File: src/rtl/dyser_output_port_pkg.sv
// dyser_output_port_pkg: fabric path widths, metadata bit indices and the buffered token type
package dyser_output_port_pkg;
  localparam int DATA_WIDTH = 32;
  localparam int META_BITS  = 2;
  localparam int PATH_WIDTH = DATA_WIDTH + META_BITS;
  localparam int META_VALID = 1;
  localparam int META_READY = 0;
  typedef struct packed {
    logic [DATA_WIDTH:0] data;
    logic                pred;
  } token_t;
endpackage

File: src/rtl/dyser_output_port_if.sv
// dyser_output_port_if: fabric-side token/credit and host-side pop signals of an output port
interface dyser_output_port_if #(parameter int DEPTH = 4);
  import dyser_output_port_pkg::*;
  localparam int CW = $clog2(DEPTH + 1);
  logic                conf_en;
  logic [PATH_WIDTH:0] d_in;
  logic                c_out;
  logic [DATA_WIDTH:0] out_data;
  logic                out_pred;
  logic                out_ready;
  logic                pop;
  logic [CW-1:0]       count;
  logic                overflow;
  modport master (output conf_en, d_in, pop, input c_out, out_data, out_pred, out_ready, count, overflow);
  modport slave  (input conf_en, d_in, pop, output c_out, out_data, out_pred, out_ready, count, overflow);
endinterface

File: src/rtl/dyser_sync_fifo.sv
// dyser_sync_fifo: synchronous FIFO with count-based full/empty, flush and push-while-full-with-pop
module dyser_sync_fifo #(
  parameter int WIDTH = 8,
  parameter int DEPTH = 4
) (
  input  logic                       clk,
  input  logic                       rst,
  input  logic                       flush,
  input  logic                       push,
  input  logic                       pop,
  input  logic [WIDTH-1:0]           din,
  output logic [WIDTH-1:0]           dout,
  output logic                       empty,
  output logic                       full,
  output logic [$clog2(DEPTH+1)-1:0] count
);
  localparam int AW = $clog2(DEPTH);
  localparam int CW = $clog2(DEPTH + 1);
  logic [WIDTH-1:0] mem [DEPTH];
  logic [AW-1:0] wp, rp;
  logic pop_eff, push_eff;
  assign empty    = count == '0;
  assign full     = count == CW'(DEPTH);
  assign pop_eff  = pop & ~empty;
  assign push_eff = push & (~full | pop_eff);
  assign dout     = empty ? '0 : mem[rp];
  // storage write, no reset needed since reads are gated by empty
  always_ff @(posedge clk) begin
    if (push_eff) mem[wp] <= din;
  end
  // pointers wrap modulo DEPTH; occupancy tracks push/pop balance
  always_ff @(posedge clk) begin
    if (rst || flush) begin
      wp    <= '0;
      rp    <= '0;
      count <= '0;
    end else begin
      if (push_eff) wp <= wp + AW'(1);
      if (pop_eff) rp <= rp + AW'(1);
      count <= count + CW'(push_eff) - CW'(pop_eff);
    end
  end
endmodule

File: src/rtl/dyser_output_port.sv
// dyser_output_port: buffers fabric tokens for the host and returns one credit per freed slot
module dyser_output_port
  import dyser_output_port_pkg::*;
#(
  parameter int ID           = 0,
  parameter int DEPTH        = 4,
  parameter bit DROP_INVALID = 1'b0
) (
  input logic                 clk,
  input logic                 rst,
  dyser_output_port_if.slave  p
);
  localparam int CW = $clog2(DEPTH + 1);
  localparam logic [CW:0] MAX_CRED = (CW+1)'(DEPTH);
  if (DEPTH < 2 || (DEPTH & (DEPTH - 1)) != 0 || ID < 0) begin : g_bad_param
    $error("dyser_output_port: DEPTH must be a power of 2 >= 2 and ID non-negative");
  end
  token_t tok_in, tok_out;
  logic arrive, drop, push, pop_eff, empty, full;
  logic [CW-1:0] pend, pend_nxt;
  logic [CW:0] cred_sum;
  assign arrive  = p.d_in[META_READY] & ~p.conf_en;
  assign drop    = DROP_INVALID & arrive & ~p.d_in[META_VALID];
  assign push    = arrive & ~drop;
  assign pop_eff = p.pop & ~empty & ~p.conf_en;
  assign tok_in  = '{data: p.d_in[PATH_WIDTH:META_BITS], pred: p.d_in[META_VALID]};
  dyser_sync_fifo #(.WIDTH($bits(token_t)), .DEPTH(DEPTH)) u_fifo (
    .clk   (clk),
    .rst   (rst),
    .flush (p.conf_en),
    .push  (push),
    .pop   (pop_eff),
    .din   (tok_in),
    .dout  (tok_out),
    .empty (empty),
    .full  (full),
    .count (p.count)
  );
  assign p.out_data  = tok_out.data;
  assign p.out_pred  = tok_out.pred;
  assign p.out_ready = ~empty;
  assign p.c_out     = |pend & ~p.conf_en;
  // one credit leaves per nonzero cycle while pops and dropped invalids add up to two
  always_comb begin
    cred_sum = {1'b0, pend} - (CW+1)'(|pend) + (CW+1)'(pop_eff) + (CW+1)'(drop);
    pend_nxt = cred_sum > MAX_CRED ? CW'(DEPTH) : cred_sum[CW-1:0];
  end
  // pending credit counter, cleared by reset and by configuration
  always_ff @(posedge clk) begin
    if (rst || p.conf_en) pend <= '0;
    else pend <= pend_nxt;
  end
  // sticky flag for a token that found no room and no simultaneous pop
  always_ff @(posedge clk) begin
    if (rst) p.overflow <= 1'b0;
    else if (push && full && !pop_eff) p.overflow <= 1'b1;
  end
endmodule

File: src/flat_wrapper.sv
// flat-port wrapper written by rule: the top's interface ports become plain ports
module dyser_output_port_flat import dyser_output_port_pkg::*;
#(
  parameter int ID           = 0,
  parameter int DEPTH        = 4,
  parameter bit DROP_INVALID = 1'b0
)
  (clk, rst, p_conf_en, p_d_in, p_pop, p_c_out, p_out_data, p_out_pred, p_out_ready, p_count, p_overflow);
  dyser_output_port_if #(.DEPTH(DEPTH)) p_i ();
  input logic clk;
  input logic rst;
  input wire logic [$bits(p_i.conf_en)-1:0] p_conf_en;
  input wire logic [$bits(p_i.d_in)-1:0] p_d_in;
  input wire logic [$bits(p_i.pop)-1:0] p_pop;
  output wire logic [$bits(p_i.c_out)-1:0] p_c_out;
  output wire logic [$bits(p_i.out_data)-1:0] p_out_data;
  output wire logic [$bits(p_i.out_pred)-1:0] p_out_pred;
  output wire logic [$bits(p_i.out_ready)-1:0] p_out_ready;
  output wire logic [$bits(p_i.count)-1:0] p_count;
  output wire logic [$bits(p_i.overflow)-1:0] p_overflow;
  assign p_i.conf_en = p_conf_en;
  assign p_i.d_in = p_d_in;
  assign p_i.pop = p_pop;
  assign p_c_out = p_i.c_out;
  assign p_out_data = p_i.out_data;
  assign p_out_pred = p_i.out_pred;
  assign p_out_ready = p_i.out_ready;
  assign p_count = p_i.count;
  assign p_overflow = p_i.overflow;
  dyser_output_port #(.ID(ID), .DEPTH(DEPTH), .DROP_INVALID(DROP_INVALID)) u_core (.clk(clk), .rst(rst), .p(p_i));
endmodule
File: config.mk
export PLATFORM = asap7
export DESIGN_NAME = dyser_output_port_flat
export DESIGN_NICKNAME = d
export VERILOG_FILES = /design/src/rtl/dyser_output_port_pkg.sv /design/src/rtl/dyser_output_port_if.sv /design/src/rtl/dyser_sync_fifo.sv /design/src/rtl/dyser_output_port.sv /design/src/flat_wrapper.sv
export SDC_FILE = /design/constraint.sdc
export NUM_CORES = 1
export LEC_CHECK = 0
export BUFFER_PORTS_ARGS = -buffer_cell BUFx2_ASAP7_75t_R
export CAP_MARGIN = 10
export CORE_MARGIN = 0.75
export CORE_UTILIZATION = 50
export CORNER = WC
export DETAILED_ROUTE_END_ITERATION = 8
export HOLD_SLACK_MARGIN = 12.0
export PLACE_DENSITY = 0.71
export SKIP_CTS_REPAIR_TIMING = 1
export SLEW_MARGIN = 20
export SYNTH_ARGS = -nofsm -noshare
export SYNTH_HDL_FRONTEND = slang
export SYNTH_SLANG_ARGS = --single-unit
export TNS_END_PERCENT = 50
File: constraint.sdc
# times in ps, capacitances in fF
create_clock -name clk -period 690 [get_ports clk]
set_input_delay 207 -clock clk [delete_from_list [all_inputs] [get_ports clk]]
set_output_delay 207 -clock clk [all_outputs]
set_load 0.5 [all_outputs]
==> impl_metrics.yaml, run 1 <==
run_status:
  outcome: "finished, final reports clean"
hold_path:
  hold_path.class: "reg2reg"
setup_path:
  r2r_start: "u_core.u_fifo.count[1]$_SDFF_PP0_"
  critical_path.slowest_cell: "DFFHQNx3"
  rr_worst_depth: 8
  start_kind: "register"
  crit_end: "p_out_data[31]"
  cp.arrival_ps: 469
  regToRegSetupSlack_ps: 163
  worst_path_largest_cell_delay_ps: 130
  cp_cell_sequence: "BUFx6f > OA211x2 > OA21x2 > BUFx2"
  end_kind: "output port"
  path_class: "reg2out"
  critical_path_required_ps: 483
  r2r-end: "u_core.u_fifo.count[2]$_SDFF_PP0_"
  crit_path_max_fanout: 40
timing:
  max-slew-margin-rel: 0.419
  min_period_ps: 676
  setup_viol: 0
  max_freq_mhz: 1480
  hold_viol_final: 0
  fin_ws_ps: 14.3
  setup_tns_ps: 0
  finalMaxSlewViolations: 0
  grt_setup_unrepaired: "false"
  skew_ps: 8.91
  post-route-period-util: 0.979
  tightest_slew_ps: 186
drt:
  first_pass_iters: 4
  vias: 6455
  route.m4.wl_um: 128
  wl_um: 1760
  post_drt_wl_per_cell_um: 1.84
  ant_nets: 0
  dr_wl_m3_um: 900
  via_per_inst: 6.75
  drt_iter0_drc: 124
  route.detailed.drc: 0
  wirelength_m2_um: 671
power:
  swShare: 0.220
  p_clk_frac: 0.400
  p_sw_uw: 133
  p_leak_uw: 1.44
  seqPwrFrac: 0.448
  p_int_uw: 472
  combPwrFrac: 0.152
  cellPowerDensity_nw_per_um2: 5410
  max-vdd-ir-drop_uv: 1710
logic_synthesis:
  synthTopCellsByArea: "DFFHQNx1 (43%), NOR2x1 (12%), OA211x2 (8.1%), AO21x2 (6.8%), NAND2x1 (6.1%)"
  synth_xor_area_frac: 0.00949
  syn_avg_cell_area_um2: 0.130
  synth.cell_area_um2: 101
  syn_inst: 778
  synthesis.nets: 818
  synth_top_area_cell: "DFFHQNx1"
  synth-simple-area-share: 0.206
  ys_types: 25
  synthAdderAreaFrac: 0.00201
  ys_warn_count: 1
  yosys_register_bits: 149
  synth_comb_area_leader: "compound AO/OA/AOI/OAI gates"
  yosysSeqAreaShare: 0.428
  synth_top_area_frac: 0.428
  synth_compound_area_frac: 0.246
placed_design:
  gp_congestion: 0.535
  portBuffers: 78
  place_inst: 922
  dp_hpwl_um: 1130
  pre_cts_ws_ps: 53.2
  post_dp_cell_area_um2: 105
clock_network:
  clkSinkCount: 149
  htree_levels: 4
  clock_path_buffers: 2
  clk_pin_slew_ps: 23
  root_buffer: "BUFx4"
  cts_made_buffers: 17
  tritoncts: "built"
  clk_latency_ps: 124
finish:
  drive_above_1_share: 0.380
  layout_commonest_cell: "DFFHQNx1"
  nFillCells: 1010
  final_cell_mix: "DFFHQNx1 (147), NOR2x1 (138), BUFx2 (89), INVx1 (84), NAND2x1 (71)"
  design_area_um2: 112
  nets: 880
  fin_cells: 957
  final_util: 0.563
  area_growth_pct: 10.6
  n_antenna_cell: 0
die:
  row_count: 52
  start_util: 0.509
  die-area_um2: 248
  io_pins: 79
  die_w_um: 15.7
  coreArea_um2: 199
  die_y_um: 15.7
global_routing:
  track_usage: 0.0892
  grt_max_degree: 49
  overflow: 0
  grt_pass1_vias: 6302
  grt_first_pass_wirelength_um: 2840
run:
  drv_cap: 0
## worst max-delay path: cells and delay by family, from the launching register on
family | cells | cell delay, ps
buffers and inverters | 2 | 92
DFF | 1 | 130
AOI/OAI and AO/OA | 2 | 107
## worst min path at each step
stage	start	endpoint	depth (start not counted)
after global routing	u_core.p.overflow$_SDFFE_PP0P_	u_core.p.overflow$_SDFFE_PP0P_	1
after global placement	u_core.p.overflow$_SDFFE_PP0P_	u_core.p.overflow$_SDFFE_PP0P_	1
final	u_core.p.overflow$_SDFFE_PP0P_	u_core.p.overflow$_SDFFE_PP0P_	1
after floorplan	u_core.p.overflow$_SDFFE_PP0P_	u_core.p.overflow$_SDFFE_PP0P_	1
after detailed placement	u_core.p.overflow$_SDFFE_PP0P_	u_core.p.overflow$_SDFFE_PP0P_	1
after CTS	u_core.p.overflow$_SDFFE_PP0P_	u_core.p.overflow$_SDFFE_PP0P_	1
## metrics by stage
| step | total power (uW) | hold slack, ps |
|---|---|---|
| after floorplan | 357 | 75.1 |
| after global placement | 367 | 77.6 |
| after detailed placement | 370 | 78.9 |
| after CTS | 609 | 79.0 |
| after global routing | 623 | 84.6 |
| final | 607 | 78.1 |
## power by group through the flow
stage | Combinational [uW] | Clock, uW | Sequential, uW
floorplan | 80.9 | 0 | 276
global placement | 89.7 | 0 | 277
detailed placement | 91.9 | 0 | 278
CTS | 92.5 | 245 | 272
global route | 97.6 | 252 | 273
finish | 92.3 | 243 | 272
## per-layer routing
layer  track usage  vias to the layer above  part of all wire
M1               -                     2667                 -
M2           0.185                     3473              0.38
M3           0.192                      250              0.51
M4          0.0252                       65             0.073
M5          0.0307                        0             0.036
M6               0                        0                 0
M7               0                        -                 0
## flip-flops by register name (all words and copies together) (netlist names), named ones only
register	cells
u_core.u_fifo.rp	2
u_core.u_fifo.wp	2
u_core.u_fifo.mem	136
u_core.pend	3
u_core.p.overflow	1
u_core.u_fifo.count	3
## final cells by class
type / count / area (um2) / area share
Sequential cell: 149 / 43.5 / 0.388
Clock buffer: 28 / 6.71 / 0.0598
Tap cell: 104 / 3.03 / 0.0270
Multi-Input combinational cell: 486 / 47.0 / 0.419
Inverter: 85 / 3.73 / 0.0333
Clock inverter: 4 / 0.321 / 0.00286
Timing Repair Buffer: 101 / 7.93 / 0.0707
## cells in the mapped netlist, drive strengths merged
cell type    n
BUF         58
INV         85
AND5         2
OR4          3
AND3         8
AO21       135
OR2          3
NOR2       138
OA211       70
XNOR2        4
FA           1
OA21        37
NAND2       71
AND2         4
DFFHQN     149
OR3          1
XOR2         2
NAND3        2
AOI21        2
AND4         3
## cells by family (layout without fill, tap and decap cells)
kind of cell,after synthesis,after routing
AOI/OAI and AO/OA,244,244
and+or+nand+nor,235,235
DFF,149,149
buffers and inverters,143,218
xor gates and xnor gates,6,6
adders and majority gates,1,1
(Power assumes the default switching activity.)
==> inputs of run 2 (changes only) <==
==> constraint.sdc (replaced) <==
# times in ps, capacitances in fF
create_clock -name clk -period 690 [get_ports clk]
set_input_delay 34.5 -clock clk [delete_from_list [all_inputs] [get_ports clk]]
set_output_delay 34.5 -clock clk [all_outputs]
set_load 0.5 [all_outputs]
==> run 2 against run 1 <==
Compared with the run above: sequential power hardly changed; clock power is 29% lower; critical endpoint is now p_out_data[2]; wire length is 2.2% higher; critical path depth is 1 higher; core utilization is 3.7 points higher; critical path type unchanged.
==> impl_metrics.yaml, run 2 (synthesized netlist as in run 1, its figures left out) <==
run_status:
  outcome: "finished, final reports clean"
placed_design:
  post_dp_cell_area_um2: 104
  place_inst: 917
  gp_congestion: 0.542
  portBuffers: 78
  dp_hpwl_um: 1090
finish:
  largest_reg_flops: 136
  drive_above_1_share: 0.465
  area_growth_pct: 17.8
  n_antenna_cell: 0
  reg.largest.list: "u_core.u_fifo.mem: 136 flops, u_core.pend: 3 flops, u_core.u_fifo.count: 3 flops"
  regMostFlops: "u_core.u_fifo.mem"
  nets: 1018
  fin_cells: 1093
  nFillCells: 1035
  final_cell_mix: "BUFx2 (238), DFFHQNx1 (147), NOR2x1 (138), INVx1 (84), NAND2x1 (71)"
  design_area_um2: 120
  final_util: 0.599
  layout_commonest_cell: "BUFx2"
global_routing:
  overflow: 0
  grt_pass1_vias: 6283
  grt_max_degree: 48
  grt_first_pass_wirelength_um: 2770
  track_usage: 0.0861
drt:
  route.detailed.drc: 0
  wl_um: 1800
  post_drt_wl_per_cell_um: 1.65
  ant_nets: 0
  drt_iter0_drc: 137
  via_per_inst: 6.45
  first_pass_iters: 3
  vias: 7046
setup_path:
  end_kind: "output port"
  critical_path_required_ps: 656
  crit_path_max_fanout: 44
  start_kind: "register"
  cp.arrival_ps: 568
  path_class: "reg2out"
timing:
  hold_viol_final: 0
  max_freq_mhz: 1660
  setup_viol: 0
  finalMaxSlewViolations: 0
  skew_ps: 8.13
  max-slew-margin-rel: 0.272
  tightest_slew_ps: 233
  setup_tns_ps: 0
  post-route-period-util: 0.873
  grt_setup_unrepaired: "false"
  min_period_ps: 602
die:
  die_y_um: 15.7
  io_pins: 79
  die_w_um: 15.7
  row_count: 52
  coreArea_um2: 199
  die-area_um2: 248
  start_util: 0.509
power:
  p_leak_uw: 1.50
  cellPowerDensity_nw_per_um2: 4630
  max-vdd-ir-drop_uv: 1500
clock_network:
  tritoncts: "built"
  htree_levels: 4
  root_buffer: "BUFx4"
  clkSinkCount: 149
  clock_path_buffers: 2
  clk_pin_slew_ps: 22
  clk_latency_ps: 122
  cts_made_buffers: 17
hold_path:
  hold_path.class: "in2reg"
run:
  drv_cap: 0
-- run 2: cell count changes in the layout (fill, tap and decap cells not counted) --
cell / delta
INVx3: -1
BUFx6f: -4
BUFx5: -2
BUFx2: +149
BUFx3: -1
BUFx24: -6
INVx5: -1
BUFx4f: +3
BUFx10: -1
-- run 2: layout make-up --
cell class                      instances  area [um2]  area share
Clock buffer                           28        4.56      0.0382
Clock inverter                          2       0.146     0.00122
Inverter                               85        3.73      0.0312
Multi-Input combinational cell        486        47.0       0.393
Sequential cell                       149        43.5       0.364
Tap cell                              104        3.03      0.0254
Timing Repair Buffer                  239        17.6       0.147
-- run 2: routing by layer --
layer  routed length, um  global-route usage
M4                   104              0.0248
M5                    43              0.0300
M2                   711               0.183
M7                     0                   0
M6                     0                   0
M3                   942               0.181
-- run 2: path summary, 6_finish.rpt --
check / from / end / slack, ps / cells after the start
min: p_conf_en / u_core.p.overflow$_SDFFE_PP0P_ / 20 / 5
max: register / p_out_data[2] / 88 / 5
max reg2reg: u_core.u_fifo.count[1]$_SDFF_PP0_ / u_core.u_fifo.mem[2][11]$_DFFE_PP_ / 166 / 7
min reg2reg: u_core.u_fifo.rp[0]$_SDFFE_PP0P_ / register / 95 / 2
-- run 2: power by group --
group	internal (uW)	switching, uW	total [uW]	leakage [uW]
clock	102	70.2	172	0.0910
combinational	72.1	36.5	109	0.935
sequential	249	22.5	272	0.473
-- run 2: worst max-delay path, stage by stage (launching register included) --
cell and delay (ps):
DFFHQNx3 162, BUFx5 112, NAND2x1 23, OA211x2 57, OA21x2 40, BUFx2 30
-- run 2: through the flow --
step | hold WS, ps | worst slack [ps] | total power [uW]
2_1_floorplan | 25.8 | 173 | 357
5_1_grt | 15.0 | 65.1 | 570
6_report | 20.3 | 87.9 | 554
3_5_place_dp | 60.7 | 179 | 369
3_3_place_gp | 60.4 | 193 | 367
4_1_cts | -71.0 | 91.3 | 538
==> inputs of run 3 (changes only) <==
BUFFER_PORTS_ARGS = -buffer_cell BUFx3_ASAP7_75t_R   (was -buffer_cell BUFx2_ASAP7_75t_R)
CORE_ASPECT_RATIO = 0.75   (was default)
SKIP_LAST_GASP = 1   (was default)
==> run 3 against run 2 <==
Compared with the run above: core utilization up 0.99 points; power up 4.9%; clock power up 15%; worst hold slack worse by 6.3 ps; combinational power about the same; global-route usage up 0.29 points; largest power group unchanged.
==> impl_metrics.yaml, run 3 (synthesized netlist as in run 1, its figures left out) <==
finish:
  nets: 1019
  area_growth_pct: 19.8
  n_antenna_cell: 0
  final_cell_mix: "BUFx2 (158), DFFHQNx1 (147), NOR2x1 (138), INVx1 (84), BUFx3 (82)"
  fin_cells: 1082
  layout_commonest_cell: "BUFx2"
  drive_above_1_share: 0.467
  largest_reg_flops: 136
  reg.largest.list: "u_core.u_fifo.mem: 136 flops, u_core.pend: 3 flops, u_core.u_fifo.count: 3 flops"
  regMostFlops: "u_core.u_fifo.mem"
  final_util: 0.609
setup_path:
  critical_path.slowest_cell: "DFFHQNx3"
  path_class: "reg2out"
  end_kind: "output port"
  worst_path_largest_cell_delay_ps: 163
  start_kind: "register"
  crit_buf_inv: 2
  cp.arrival_ps: 558
  critical_path_required_ps: 656
  crit_path_max_fanout: 62
  rr_worst_depth: 7
  regToRegSetupSlack_ps: 157
  r2r-end: "u_core.u_fifo.mem[2][24]$_DFFE_PP_"
  r2r_start: "u_core.u_fifo.count[1]$_SDFF_PP0_"
  critPathTopFamily: "flip-flops"
  cp_cell_sequence: "BUFx6f > NAND2x1 > OA211x2 > OA21x2 > BUFx3"
drt:
  via_per_inst: 6.62
  drt_iter0_drc: 160
  route.detailed.drc: 0
  ant_nets: 0
  vias: 7159
  wl_um: 1860
  post_drt_wl_per_cell_um: 1.72
  first_pass_iters: 3
die:
  die_y_um: 13.8
  die-area_um2: 248
  row_count: 45
  io_pins: 79
  die_w_um: 17.9
  coreArea_um2: 199
  start_util: 0.508
placed_design:
  gp_congestion: 0.512
  dp_hpwl_um: 1110
  place_inst: 900
  portBuffers: 78
clock_network:
  root_buffer: "BUFx4"
  clkSinkCount: 149
  htree_levels: 4
  clock_path_buffers: 2
  tritoncts: "built"
  clk_latency_ps: 126
  clk_pin_slew_ps: 24
  cts_made_buffers: 17
hold_path:
  min_path_cells: 4
  min_from: "p_conf_en"
  hold_end: "u_core.u_fifo.rp[0]$_SDFFE_PP0P_"
  hold_path.class: "in2reg"
timing:
  max_freq_mhz: 1690
  hold_ws_ps: 14.0
  grt_setup_unrepaired: "false"
  skew_ps: 10.2
  post-route-period-util: 0.858
  min_period_ps: 592
  setup_viol: 0
  max-slew-margin-rel: 0.251
  finalMaxSlewViolations: 0
  tightest_slew_ps: 240
  setup_tns_ps: 0
  hold_viol_final: 0
run_status:
  outcome: "finished, final reports clean"
power:
  max-vdd-ir-drop_uv: 3490
  cellPowerDensity_nw_per_um2: 4780
  p_leak_uw: 1.60
  p_total_uw: 581
run:
  drv_cap: 0
global_routing:
  track_usage: 0.0890
  grt_first_pass_wirelength_um: 2880
  overflow: 0
  grt_pass1_vias: 6278
  grt_max_degree: 63
run 3: cell types whose count changed in the layout (fill, tap and decap cells not counted):
cell | before | now
BUFx2 | 238 | 158
BUFx3 | 3 | 82
BUFx4f | 6 | 2
BUFx10 | 17 | 20
BUFx12f | 0 | 2
BUFx5 | 2 | 0
BUFx6f | 0 | 2
BUFx24 | 0 | 1
INVx3 | 2 | 3
INVx5 | 0 | 1
run 3: how the worst max path moves through the flow:
stage / startpoint / end / slack (ps) / depth (start not counted)
global route: register / p_out_data[30] / 77 / 5
CTS: register / p_out_data[30] / 95 / 5
detailed placement: u_core.u_fifo.count[2]$_SDFF_PP0_ / u_core.u_fifo.count[2]$_SDFF_PP0_ / 183 / 8
global placement: u_core.u_fifo.count[2]$_SDFF_PP0_ / u_core.u_fifo.count[2]$_SDFF_PP0_ / 195 / 8
finish: register / p_out_pred / 98 / 5
floorplan: u_core.u_fifo.count[1]$_SDFF_PP0_ / u_core.u_fifo.count[2]$_SDFF_PP0_ / 173 / 8
run 3: through the flow:
step	setup WS, ps	area, um2
final	97.7	122
after global routing	76.6	122
after CTS	95.3	110
after detailed placement	183	105
after global placement	195	105
after floorplan	173	101
run 3: power by group:
part / switching (uW) / total (uW) / internal (uW)
registers: 22.7 / 272 / 249
logic: 37.0 / 112 / 74.1
clock network: 76.0 / 197 / 121
run 3: per-layer routing:
metal  up-vias  track usage  wire, um
M1        2945            -         -
M2        3793        0.204       754
M3         365        0.173       901
M4          56       0.0289       157
M5           0       0.0297        44
M6           0            0         0
M7           -            0         0
run 3: worst reg2reg max path: cells and delay by family (launching register included):
family	cells	stage delay (ps)
buffers and inverters	2	148
and+or+nand+nor	3	148
AOI/OAI and AO/OA	2	113
DFF	1	115
run 3: cell type report:
cell class | count | area [um2]
clock inverter | 4 | 0.321
timing repair buffer | 240 | 19.2
sequential | 149 | 43.5
clock buffer | 28 | 5.15
tap | 90 | 2.62
fill | 980 | 77.9
inverter | 85 | 3.73
multi-input combinational | 486 | 47.0
